### config.mk
export PLATFORM = ihp-sg13g2
export DESIGN_NAME = muldiv_unit_flat
export DESIGN_NICKNAME = d
export VERILOG_FILES = /design/src/rtl/muldiv_unit_if.sv /design/src/rtl/muldiv_unit.sv /design/src/flat_wrapper.sv
export SDC_FILE = /design/constraint.sdc
export NUM_CORES = 1
export LEC_CHECK = 0
export ABC_AREA = 0
export BUFFER_PORTS_ARGS = -buffer_cell sg13g2_buf_2
export CORE_MARGIN = 20
export CORE_UTILIZATION = 45
export CTS_BUF_LIST = sg13g2_buf_4
export DETAILED_ROUTE_END_ITERATION = 8
export GPL_ROUTABILITY_DRIVEN = 0
export HOLD_SLACK_MARGIN = 0.12
export SLEW_MARGIN = 20
export SYNTH_ARGS = -nofsm -noshare
export SYNTH_HDL_FRONTEND = slang
export SYNTH_SLANG_ARGS = --single-unit
### constraint.sdc
create_clock -name clk -period 4.6 [get_ports clk]
set_input_delay 0.23 -clock clk [delete_from_list [all_inputs] [get_ports clk]]
set_output_delay 0.23 -clock clk [all_outputs]
set_load 0.03 [all_outputs]
### src/rtl/muldiv_unit_if.sv
// Request/response bundle between the execute stage and the multiply/divide unit.
interface muldiv_unit_if #(parameter int WIDTH = 32);
  logic             start;
  logic [5:0]       funct;
  logic [WIDTH-1:0] op_a;
  logic [WIDTH-1:0] op_b;
  logic             flush;
  logic             busy;
  logic             done;
  logic             div_zero;
  logic [WIDTH-1:0] hi;
  logic [WIDTH-1:0] lo;
  logic [WIDTH-1:0] rd_data;

  modport slave  (input  start, funct, op_a, op_b, flush,
                  output busy, done, div_zero, hi, lo, rd_data);
  modport master (output start, funct, op_a, op_b, flush,
                  input  busy, done, div_zero, hi, lo, rd_data);
endinterface

### src/rtl/muldiv_unit.sv
// Iterative MIPS multiply/divide unit with HI/LO registers (shift-add MUL, restoring DIV).
// Optional feature macro: MULDIV_EARLY_OUT_EN (multiply stops once remaining multiplier bits are zero).
module muldiv_unit #(
  parameter int WIDTH = 32
) (
  input logic          clk,
  input logic          rst_n,
  muldiv_unit_if.slave bus
);
  localparam int CW = $clog2(WIDTH);
  localparam logic [5:0] F_MFHI = 6'h10, F_MTHI = 6'h11, F_MFLO = 6'h12, F_MTLO = 6'h13,
                         F_MULT = 6'h18, F_MULTU = 6'h19, F_DIV = 6'h1A, F_DIVU = 6'h1B;

  typedef enum logic [1:0] {S_IDLE, S_MUL, S_DIV, S_FIX} state_t;

  state_t               r_state, w_next;
  logic [2*WIDTH-1:0]   r_acc, r_mcand;
  logic [WIDTH-1:0]     r_mplr, r_quo, r_rem, r_dvs, r_hi, r_lo;
  logic [CW-1:0]        r_cnt;
  logic                 r_neg_q, r_neg_r, r_is_div, r_dz, r_done, r_dz_pulse;

  logic                 w_signed, w_is_mul, w_is_div, w_b_zero, w_neg_q, w_neg_r;
  logic [WIDTH-1:0]     w_abs_a, w_abs_b;
  logic [WIDTH:0]       w_shift, w_diff;
  logic                 w_fits, w_mul_last, w_div_last;
  logic [2*WIDTH-1:0]   w_prod;
  logic [WIDTH-1:0]     w_quo, w_rem;

  // funct bit 0 distinguishes the unsigned variants (MULTU/DIVU)
  assign w_signed = ~bus.funct[0];
  assign w_is_mul = (bus.funct == F_MULT) || (bus.funct == F_MULTU);
  assign w_is_div = (bus.funct == F_DIV)  || (bus.funct == F_DIVU);
  assign w_b_zero = (bus.op_b == '0);
  assign w_abs_a  = (w_signed && bus.op_a[WIDTH-1]) ? -bus.op_a : bus.op_a;
  assign w_abs_b  = (w_signed && bus.op_b[WIDTH-1]) ? -bus.op_b : bus.op_b;
  assign w_neg_q  = w_signed & (bus.op_a[WIDTH-1] ^ bus.op_b[WIDTH-1]);
  assign w_neg_r  = w_signed & bus.op_a[WIDTH-1];

  // Partial remainder never reaches the divisor, so W bits hold it; the guard bit lives in the trial subtract.
  assign w_shift = {r_rem, r_quo[WIDTH-1]};
  assign w_diff  = w_shift - {1'b0, r_dvs};
  assign w_fits  = ~w_diff[WIDTH];

`ifdef MULDIV_EARLY_OUT_EN
  assign w_mul_last = (r_cnt == CW'(WIDTH-1)) || (r_mplr[WIDTH-1:1] == '0);
`else
  assign w_mul_last = (r_cnt == CW'(WIDTH-1));
`endif
  assign w_div_last = (r_cnt == CW'(WIDTH-1));

  assign w_prod = r_neg_q ? -r_acc : r_acc;
  assign w_quo  = r_neg_q ? -r_quo : r_quo;
  assign w_rem  = r_neg_r ? -r_rem : r_rem;

  always_ff @(posedge clk or negedge rst_n) begin
    if (!rst_n) r_state <= S_IDLE;
    else        r_state <= w_next;
  end

  always_comb begin
    w_next = r_state;
    if (bus.flush) begin
      w_next = S_IDLE;
    end else begin
      case (r_state)
        S_IDLE: begin
          if (bus.start && w_is_mul) w_next = S_MUL;
          else if (bus.start && w_is_div) w_next = w_b_zero ? S_FIX : S_DIV;
        end
        S_MUL:   if (w_mul_last) w_next = S_FIX;
        S_DIV:   if (w_div_last) w_next = S_FIX;
        default: w_next = S_IDLE;
      endcase
    end
  end

  always_ff @(posedge clk or negedge rst_n) begin
    if (!rst_n) begin
      r_acc <= '0; r_mcand <= '0; r_mplr <= '0; r_quo <= '0; r_rem <= '0; r_dvs <= '0;
      r_hi <= '0; r_lo <= '0; r_cnt <= '0;
      r_neg_q <= 1'b0; r_neg_r <= 1'b0; r_is_div <= 1'b0; r_dz <= 1'b0;
      r_done <= 1'b0; r_dz_pulse <= 1'b0;
    end else begin
      r_done     <= 1'b0;
      r_dz_pulse <= 1'b0;
      if (!bus.flush) begin
        case (r_state)
          S_IDLE: if (bus.start) begin
            if (w_is_mul) begin
              r_mcand  <= {{WIDTH{1'b0}}, w_abs_a};
              r_mplr   <= w_abs_b;
              r_acc    <= '0;
              r_cnt    <= '0;
              r_neg_q  <= w_neg_q;
              r_is_div <= 1'b0;
              r_dz     <= 1'b0;
            end else if (w_is_div) begin
              // on a zero divisor the raw dividend is parked in r_quo for HI
              r_quo    <= w_b_zero ? bus.op_a : w_abs_a;
              r_dvs    <= w_abs_b;
              r_rem    <= '0;
              r_cnt    <= '0;
              r_neg_q  <= w_neg_q;
              r_neg_r  <= w_neg_r;
              r_is_div <= 1'b1;
              r_dz     <= w_b_zero;
            end else if (bus.funct == F_MTHI) begin
              r_hi <= bus.op_a;
            end else if (bus.funct == F_MTLO) begin
              r_lo <= bus.op_a;
            end
          end
          S_MUL: begin
            if (r_mplr[0]) r_acc <= r_acc + r_mcand;
            r_mcand <= r_mcand << 1;
            r_mplr  <= r_mplr >> 1;
            r_cnt   <= r_cnt + 1'b1;
          end
          S_DIV: begin
            r_rem <= w_fits ? w_diff[WIDTH-1:0] : w_shift[WIDTH-1:0];
            r_quo <= {r_quo[WIDTH-2:0], w_fits};
            r_cnt <= r_cnt + 1'b1;
          end
          default: begin
            if (r_dz) begin
              r_hi <= r_quo;
              r_lo <= '1;
            end else if (r_is_div) begin
              r_hi <= w_rem;
              r_lo <= w_quo;
            end else begin
              r_hi <= w_prod[2*WIDTH-1:WIDTH];
              r_lo <= w_prod[WIDTH-1:0];
            end
            r_done     <= 1'b1;
            r_dz_pulse <= r_dz;
          end
        endcase
      end
    end
  end

  assign bus.busy     = (r_state != S_IDLE);
  assign bus.done     = r_done;
  assign bus.div_zero = r_dz_pulse;
  assign bus.hi       = r_hi;
  assign bus.lo       = r_lo;
  assign bus.rd_data  = (bus.funct == F_MFHI) ? r_hi :
                        (bus.funct == F_MFLO) ? r_lo : '0;
endmodule

### src/flat_wrapper.sv
// flat-port wrapper written by rule: the top's interface ports become plain ports
module muldiv_unit_flat 
#(
  parameter int WIDTH = 32
)
  (clk, rst_n, bus_start, bus_funct, bus_op_a, bus_op_b, bus_flush, bus_busy, bus_done, bus_div_zero, bus_hi, bus_lo, bus_rd_data);
  muldiv_unit_if #(.WIDTH(WIDTH)) bus_i ();
  input logic clk;
  input logic rst_n;
  input wire logic [$bits(bus_i.start)-1:0] bus_start;
  input wire logic [$bits(bus_i.funct)-1:0] bus_funct;
  input wire logic [$bits(bus_i.op_a)-1:0] bus_op_a;
  input wire logic [$bits(bus_i.op_b)-1:0] bus_op_b;
  input wire logic [$bits(bus_i.flush)-1:0] bus_flush;
  output wire logic [$bits(bus_i.busy)-1:0] bus_busy;
  output wire logic [$bits(bus_i.done)-1:0] bus_done;
  output wire logic [$bits(bus_i.div_zero)-1:0] bus_div_zero;
  output wire logic [$bits(bus_i.hi)-1:0] bus_hi;
  output wire logic [$bits(bus_i.lo)-1:0] bus_lo;
  output wire logic [$bits(bus_i.rd_data)-1:0] bus_rd_data;
  assign bus_i.start = bus_start;
  assign bus_i.funct = bus_funct;
  assign bus_i.op_a = bus_op_a;
  assign bus_i.op_b = bus_op_b;
  assign bus_i.flush = bus_flush;
  assign bus_busy = bus_i.busy;
  assign bus_done = bus_i.done;
  assign bus_div_zero = bus_i.div_zero;
  assign bus_hi = bus_i.hi;
  assign bus_lo = bus_i.lo;
  assign bus_rd_data = bus_i.rd_data;
  muldiv_unit #(.WIDTH(WIDTH)) u_core (.clk(clk), .rst_n(rst_n), .bus(bus_i));
endmodule
# Word-level counts from Yosys, hierarchy flattened
# Index checks and enable logic that the tools add are counted.
[classes]
n_bitwise = 8
mux = 62
add_sub_neg = 8
n_reduce_logical = 24
eq_ne = 23
[op_table]
columns = ["operator", "n"]
rows = [
  ["2-to-1 mux 32 bit", 29],
  ["2-to-1 mux 64 bit", 6],
  ["case mux 32 bit (2 select lines)", 5],
  ["case mux 64 bit (2 select lines)", 2],
  ["negator 32 bit", 4],
  ["adder 64 bit", 1],
  ["negator 64 bit", 1],
  ["== test 6 x 5 -> 1 bit, second input constant", 8],
  ["subtractor 33 x 32 -> 33 bit", 1],
  ["logical NOT 32 bit", 1],
  ["2-to-1 mux 5 bit", 3],
  ["AND reduction 5 bit", 3],
  ["AND reduction 4 bit", 3],
  ["2-to-1 mux 1 bit", 11],
  ["inequality test 2 x 1 -> 1 bit, second input constant", 5],
  ["case mux 5 bit (2 select lines)", 1],
  ["nonzero test 2 bit", 5],
  ["2-to-1 mux 2 bit", 4],
  ["inequality test 2 bit, second input constant", 4],
  ["AND reduction 7 bit", 1],
  ["inequality test 3 x 1 -> 1 bit, second input constant", 2],
  ["AND reduction 6 bit", 1],
  ["adder 5 x 1 -> 5 bit, second input constant", 1],
  ["== test 5 bit, second input constant", 1],
  ["13 further kinds", 22],
]
[totals]
output_inout_bits = 99
regBits = 333
wordCells = 141

# Depth between registers and ports, before layout
# Gate-level depths: netlist (run 1).
[logic_depth]
word_depth = 8
depth_mapped = 22
ltp_nobuf = 17

# Least setup slack after synthesis (run 1)
# No wires, ideal clock.
[synth_timing]
kind = "reg-to-reg"
startpoint = "register u_core.r_acc[2]"
endpoint = "register u_core.r_hi[31], in the netlist u_core.bus.hi[31]"
setup_time_ps = 125
slack_ps = 1844
t_arrival_ps = 2632
stages_incl_launch_ff = 23
path_cell_list = "dfrbpq_1 buf_8 or3_1 buf_4 or4_1 buf_4 nor4_2 nand4_1 nor4_2 nand4_1 buf_4 nor4_2 nand2_2 nor3_2 nand3b_1 buf_4 nor3_2 nand2_2 o21ai_1 xor2_1 nor2_1 a21oi_2 o21ai_1"
[synth_via]
elab_chain_len = 5
[synth_lines]
columns = ["item", "line_no", "text"]
rows = [
  ["start, declared", "muldiv_unit.sv:17", "logic [2*WIDTH-1:0] r_acc, r_mcand;"],
  ["start signal, assigned", "muldiv_unit.sv:114", "if (r_mplr[0]) r_acc <= r_acc + r_mcand;"],
  ["negator 64 bit", "muldiv_unit.sv:51", "assign w_prod = r_neg_q ? -r_acc : r_acc;"],
  ["2-to-1 mux 64 bit", "muldiv_unit.sv:51", ""],
  ["2-to-1 mux 32 bit", "muldiv_unit.sv:128", "end else if (r_is_div) begin"],
  ["2-to-1 mux 32 bit", "muldiv_unit.sv:125", "if (r_dz) begin"],
  ["case mux 32 bit (2 select lines)", "muldiv_unit.sv:87", "case (r_state)"],
  ["end signal, assigned", "muldiv_unit.sv:126", "r_hi <= r_quo;"],
  ["end signal, assigned", "muldiv_unit.sv:129", "r_hi <= w_rem;"],
  ["end signal, assigned", "muldiv_unit.sv:132", "r_hi <= w_prod[2*WIDTH-1:WIDTH];"],
  ["end, declared", "muldiv_unit.sv:18", "logic [WIDTH-1:0] r_mplr, r_quo, r_rem, r_dvs, r_hi, r_lo;"],
]
# Every way passes these cells.
# A chain may end at the register's enable or synchronous reset.

# Worst setup path after layout (run 1)
[layout_timing]
startpoint = "input port bus_op_b[2]"
endpoint = "register u_core.r_quo[6]"
[layout_via]
elab_chain_len = 6
[layout_lines]
columns = ["item", "line_no", "text"]
rows = [
  ["start, declared", "flat_wrapper.sv:13", "input wire logic [$bits(bus_i.op_b)-1:0] bus_op_b;"],
  ["logical NOT 32 bit", "muldiv_unit.sv:33", "assign w_b_zero = (bus.op_b == '0);"],
  ["2-to-1 mux 32 bit", "muldiv_unit.sv:99", "r_quo <= w_b_zero ? bus.op_a : w_abs_a;"],
  ["2-to-1 mux 32 bit", "muldiv_unit.sv:97", "end else if (w_is_div) begin"],
  ["2-to-1 mux 32 bit", "muldiv_unit.sv:89", "if (w_is_mul) begin"],
  ["2-to-1 mux 32 bit", "muldiv_unit.sv:88", "S_IDLE: if (bus.start) begin"],
  ["case mux 32 bit (2 select lines)", "muldiv_unit.sv:87", ""],
  ["end signal, assigned", "muldiv_unit.sv:99", ""],
  ["end signal, assigned", "muldiv_unit.sv:121", "r_quo <= {r_quo[WIDTH-2:0], w_fits};"],
  ["end, declared", "muldiv_unit.sv:18", ""],
]
# Every way passes these cells. The select of a mux whose other input is x is not followed.

==> out/summary.txt, run 1 <==
status = finished with violations
failing checks = max-fanout violations
clock latency on the worst-skew pair = 0.52 ns
final setup TNS = 0 ns
Metal2 wire length = 55.6 mm
CP delay by family, top = simple AND/OR/NAND/NOR gates
DIE AREA = 0.133 mm²
total number of vias = 25,226
min Tclk post-route = 3.63 ns
Layout fillers = 6,284
yosys warns = 1
largest family of logic cells by synthesized area = simple AND/OR/NAND/NOR gates
Compound-Gate Fraction of Synth Area = 0.202
DR WL Metal4 = 5.60 mm
Power Dens Cells = 166 mW/mm²
instance count on the critical path = 21
CP required = 4.98 ns
Setup-failing EPs final = 0
Post-CTS Setup Repair Bufs = 0
CP max stage delay = 0.40 ns
Mapped Nets = 3,692
clk root buf = buf_4
cell mode on critical path = nand2b_1
mux share of post-synthesis cell area = 0.0187
clock sinks = 333
Synth area leader = dfrbpq_1
Syn Inst Count = 3,618
CP Launch Type = primary input
ANT cells = 0
critical-path cell list = dlygate4sd3_1 -> buf_2 -> or4_1 -> nor4_2 -> nor2b_1 -> nand3_1 -> nor3_2 -> nand3_1 -> nor3_1 -> nand2b_1 -> nor3_2 -> nand2b_1 -> nor3_1 -> nand2b_1 -> or2_1 -> nand2_2 -> buf_1 -> nor2_1 -> xnor2_1 -> dlygate4sd3_1 -> a22oi_1
max-fanout violation count = 1
CTS Hold Buffers Added = 102
# Max-Cap Violations = 0
drt first pass iters = 4
CTS tree = built
Fmax = 275 MHz
CP Launch Point = bus_op_b[2]
largest net degree at the start of global routing = 17
top sig layer = Metal5
Worst Hold Class = flip-flop to flip-flop
Seq. cell area = 0.0163 mm²
post-synth top area share = 0.343
Core Box Area = 0.104 mm²
Clock Skew = 0.0260 ns
all-layer global routing usage = 0.111
clock transition at the registers of the reported paths = 0.05 ns
first-pass GRT wire length = 173 mm
Placed Cells = 3,647
critical path class = primary input to flip-flop
Critical Path Sink Type = flip-flop
slew margin rel. = 0.564
DRC viols = 0
Die Span Y = 365 µm
initial antenna violation count = 1
capture point of the critical path = u_core.r_quo[6]
post-CTS resize count = 0
CP Buf/Inv Count = 4
Top Ports = 173
routed vias/inst = 6.50
top_reg_cell synth = dfrbpq_1
Synth-to-Final Area Change = 7.26%
average wire per standard cell = 30.0 µm
RR Endpoint = u_core.r_rem[27]
Yosys cell types = 34
worst min-delay path startpoint = u_core.r_mplr[28]
vias in the first global route = 24,385
final hold violation count = 0
Initial Util = 0.456
RSZ-0062 raised after global routing = false
Placed Instance Area = 0.0477 mm²
dominant cell by count in the synthesized netlist = o21ai_1
total overflow reported by the global router = 0
Max Root-Sink Buffers = 3
synth cell count leaders = o21ai_1, nand2_1, buf_1
Final period util = 0.790
Max IR drop VDD = 3.30 mV
non-filler cells, final = 3,879
fin area = 0.0509 mm²
post-synthesis simple-gate area fraction = 0.231
flops & latches, synth = 333
H-tree depth = 4
Routed WL = 116 mm
port bufs = 172
R2R cell count = 19
DR iter-0 viols = 1,495
Seq/Total Area, Yosys = 0.343
r2r setup slk = 1.11 ns
Critical Path AT = 4.01 ns
Netlist Area Pre-Place = 0.0475 mm²
Worst Tran Pin Value = 1.09 ns
DP Wirelength = 92.1 mm
synthesized area per cell = 13.1 µm²
Crit-path slowest cell = dlygate4sd3_1
final number of max-transition violations = 0
row count = 85
multi-input logic area = 0.0265 mm²
CP max FO = 8
dominant cells by area after synthesis = dfrbpq_1, o21ai_1, xnor2_1, nand2_1, buf_1
CTS Buf Count = 82
Routed Antenna Nets = 0
Die X = 365 µm
layout cell share with drive strength beyond 1 = 0.0804
post-synthesis xor/xnor area fraction = 0.107
WHS = 0.288 ns
tapcells inserted = 0
worst reg2reg path startpoint = u_core.r_quo[31]
Metal3 wire length = 54.4 mm
nets@finish = 3,907
Leak = 3550 nW
==> flip-flops by register name, summed over array words and instances, names as in the netlist <==
register,cells
u_core.bus.div_zero,1
u_core.bus.done,1
u_core.bus.hi,32
u_core.bus.lo,32
u_core.r_acc,64
u_core.r_cnt,5
u_core.r_dvs,32
u_core.r_dz,1
u_core.r_is_div,1
u_core.r_mcand,64
u_core.r_mplr,32
u_core.r_neg_q,1
u_core.r_neg_r,1
u_core.r_quo,32
u_core.r_rem,32
u_core.r_state,2
==> cells by family (layout without fill, tap and decap cells) <==
logic type,after synthesis,in the layout
AO/OA/AOI/OAI,961,961
buffers and inverters,633,894
XOR/XNOR,350,350
multiplexers,49,49
flip-flops,333,333
AND/OR/NAND/NOR,1292,1292
==> placed cells by master (no fill, tap or decap), types with 4 or more instances in the layout <==
cell type,count
nor2b_1,50
nand3b_1,17
dlygate4sd3_1,102
nand4_1,17
dfrbpq_1,333
o21ai_1,462
xnor2_1,236
a221oi_1,68
or2_1,41
or3_1,36
and3_1,14
and2_1,48
inv_1,181
nand3_1,70
nor2_1,354
inv_2,9
nand2_1,391
nor3_1,115
xor2_1,114
nor4_1,28
buf_4,97
mux2_1,49
a21oi_1,259
nor4_2,10
or4_1,5
and4_1,4
a21o_1,93
nand2b_1,75
nor3_2,11
buf_1,329
a22oi_1,76
buf_2,173
==> worst min-delay path by stage <==
stage,endpoint,cells after the start
2_1_floorplan,u_core.r_dvs[30],2
6_report,u_core.r_mplr[28],2
3_3_place_gp,u_core.r_mplr[12],2
3_5_place_dp,u_core.r_mplr[1],2
5_1_grt,u_core.r_dz,5
4_1_cts,u_core.r_dz,5
==> final cells by class <==
| type | instances | share of cell area |
|---|---|---|
| timing repair buffer | 604 | 0.110 |
| clock inverter | 33 | 0.00417 |
| multi-input combinational | 2652 | 0.521 |
| clock buffer | 97 | 0.0276 |
| sequential | 333 | 0.320 |
| inverter | 160 | 0.0171 |
==> layer usage <==
metal,up-vias,GRT usage
Metal1,12743,-
Metal3,753,0.189
Metal2,11686,0.256
Metal4,44,0.00481
Metal5,-,0.00239
==> through the flow <==
stage / util / setup slack (ns) / power [mW]
after floorplan: - / 1.84 / 6.29
after global placement: 0.457 / 1.21 / 6.75
after detailed placement: 0.457 / 1.16 / 6.78
after CTS: 0.489 / 1.15 / 8.43
after global routing: 0.489 / 0.832 / 8.83
final: 0.489 / 0.968 / 8.46
==> power breakdown <==
group,total (mW),switching (mW),internal (mW)
combinational,1.99,1.17,0.820
sequential,4.85,0.379,4.48
clock,1.62,0.814,0.800
total,8.46,2.36,6.10
==> worst min-delay path: stages, from the launching register on <==
cell      delay (ns)
dfrbpq_1        0.18
nand2_1         0.04
o21ai_1         0.04
(Power assumes the default switching activity.)
==> run 2, diff against run 1 <==
clock period = 3.2 ns   (was 4.6 ns; I/O delays follow)
==> out/summary.txt, run 2 (synthesis gave the netlist of run 1 again) <==
Setup-failing EPs final = 0 (unchanged)
CTS tree = built (unchanged)
Regs by FF count = u_core.r_acc: 64 flops, u_core.r_mcand: 64 flops (unchanged)
r2r setup slk = 0.11 ns (was 1.11 ns)
clock latency on the worst-skew pair = 0.52 ns (about the same)
CP max FO = 7 (was 8)
Critical Path Sink Type = flip-flop (unchanged)
status = finished with violations (unchanged)
clock sinks = 333 (unchanged)
total number of vias = 25,925 (was 25,226)
Fmax = 319 MHz
largest net degree at the start of global routing = 17 (unchanged)
layout cell share with drive strength beyond 1 = 0.0837 (was 0.0804)
R2R cell count = 22 (was 19)
H-tree depth = 4 (unchanged)
ANT cells = 0 (unchanged)
Placed Cells = 3,720 (was 3,647)
non-filler cells, final = 3,989 (was 3,879)
vias in the first global route = 24,881 (was 24,385)
clock transition at the registers of the reported paths = 0.05 ns (about the same)
Worst Tran Pin Value = 0.629 ns (was 1.09 ns)
Worst Hold Class = primary input to flip-flop (was flip-flop to flip-flop)
CTS Buf Count = 81 (was 82)
Routed WL = 119 mm (was 116 mm)
Min-Delay Endpoint = u_core.r_cnt[0] (was u_core.r_mplr[28])
worst min-delay path startpoint = bus_funct[4] (was u_core.r_mplr[28])
Top Ports = 173 (unchanged)
routed vias/inst = 6.50 (about the same)
fin area = 0.0518 mm² (was 0.0509 mm²)
tapcells inserted = 0 (unchanged)
Power Dens Cells = 233 mW/mm² (was 166 mW/mm²)
first-pass GRT wire length = 177 mm (was 173 mm)
max-fanout violation count = 1 (unchanged)
RR Endpoint = u_core.r_acc[62] (was u_core.r_rem[27])
# Max-Cap Violations = 0 (unchanged)
initial antenna violation count = 1 (unchanged)
Routed Antenna Nets = 0 (unchanged)
Leak = 3500 nW (was 3550 nW)
drt first pass iters = 5 (was 4)
all-layer global routing usage = 0.114 (was 0.111)
average wire per standard cell = 29.9 µm (was 30.0 µm)
Max IR drop VDD = 5.63 mV (was 3.30 mV)
CP required = 3.58 ns (was 4.98 ns)
final hold violation count = 0 (unchanged)
slew margin rel. = 0.749 (was 0.564)
DIE AREA = 0.133 mm² (unchanged)
Final period util = 0.979
final number of max-transition violations = 0 (unchanged)
WHS Path Cells = 6 (was 2)
port bufs = 172 (unchanged)
DRC viols = 0 (unchanged)
DR iter-0 viols = 1,669 (was 1,495)
leading cell type in the layout, fill and taps excluded = o21ai_1 (unchanged)
Synth-to-Final Area Change = 9.09% (was 7.26%)
failing checks = max-fanout violations (unchanged)
min Tclk post-route = 3.13 ns
worst reg2reg path startpoint = u_core.r_acc[10] (was u_core.r_quo[31])
Placed Instance Area = 0.0483 mm² (was 0.0477 mm²)
Die Span Y = 365 µm (unchanged)
Core Box Area = 0.104 mm² (unchanged)
post-layout util = 0.497 (was 0.489)
Clock Skew = 0.0345 ns (was 0.0260 ns)
most frequent cells in the layout = o21ai_1, buf_1, nand2_1 (was o21ai_1, nand2_1, nor2_1)
row count = 85 (unchanged)
Initial Util = 0.456 (unchanged)
DP Wirelength = 93.8 mm (was 92.1 mm)
nets@finish = 4,034 (was 3,907)
CP Launch Type = primary input (unchanged)
Critical Path AT = 3.52 ns (was 4.01 ns)
Die X = 365 µm (unchanged)
clk root buf = buf_4 (unchanged)
critical path class = primary input to flip-flop (unchanged)
Max Root-Sink Buffers = 3 (unchanged)
total overflow reported by the global router = 0 (unchanged)
run 2: worst max-delay path by stage:
| stage | start | to | slack, ns | cells past startpoint |
|---|---|---|---|---|
| 6_report | bus_op_b[0] | u_core.r_quo[14] | 0.07 | 22 |
| 5_1_grt | u_core.r_acc[17] | u_core.r_acc[62] | -0.13 | 23 |
| 4_1_cts | bus_op_b[0] | u_core.r_quo[21] | 0.04 | 21 |
| 3_5_place_dp | u_core.r_mcand[2] | u_core.r_acc[59] | 0.11 | 20 |
| 3_3_place_gp | bus_op_a[2] | u_core.r_mcand[31] | 0.1 | 18 |
| 2_1_floorplan | u_core.r_acc[2] | u_core.bus.hi[31] | 0.44 | 22 |
run 2: where the power goes:
part,switching [mW],internal [mW]
combinational,1.78,1.23
clock,1.14,0.964
sequential,0.509,6.44
total,3.43,8.63
run 2: timing repair:
item	4_1_cts	5_1_grt
setup endpoints to repair	0	47
resized for setup	0	20
hold buffers	107	0
setup buffers	0	50
endpoints found under the hold margin	203	0
run 2: critical path: stages:
cell,delay [ns]
dlygate4sd3_1,0.37
buf_2,0.11
or4_1,0.23
nor4_2,0.17
nor2b_2,0.18
nand3_1,0.17
nor3_2,0.16
nand3_1,0.18
nor3_2,0.13
nand2b_1,0.14
nor3_2,0.10
nand2b_1,0.13
nor3_2,0.10
nand2b_1,0.08
buf_4,0.09
or2_1,0.12
nand2_2,0.10
buf_4,0.16
nor2_1,0.05
xnor2_1,0.11
dlygate4sd3_1,0.40
o21ai_1,0.08
run 2: through the flow:
step           hold WS [ns]  TNS, ns  power, mW  setup WS [ns]
2_1_floorplan         0.257        0       9.04          0.444
3_3_place_gp          0.273        0       9.79         0.0968
3_5_place_dp          0.276        0       9.82          0.111
4_1_cts               0.154        0       12.0         0.0441
5_1_grt               0.143   -0.623       12.6         -0.130
6_report              0.227        0       12.1         0.0674
run 2: routing by layer:
layer / part of all wire / GRT usage / wire [µm] / vias to the layer above
Metal5: 0.0062 / 0.00144 / 743 / -
Metal4: 0.052 / 0.00404 / 6200 / 44
Metal3: 0.47 / 0.196 / 56300 / 841
Metal2: 0.47 / 0.263 / 56000 / 12055
Metal1: - / - / - / 12985
run 2: area by class of cell:
cell class,instances,area (µm²)
sequential,333,16300
timing repair buffer,732,6690
clock buffer,81,1180
fill,6287,52400
multi-input combinational,2652,26600
inverter,160,871
clock inverter,31,183
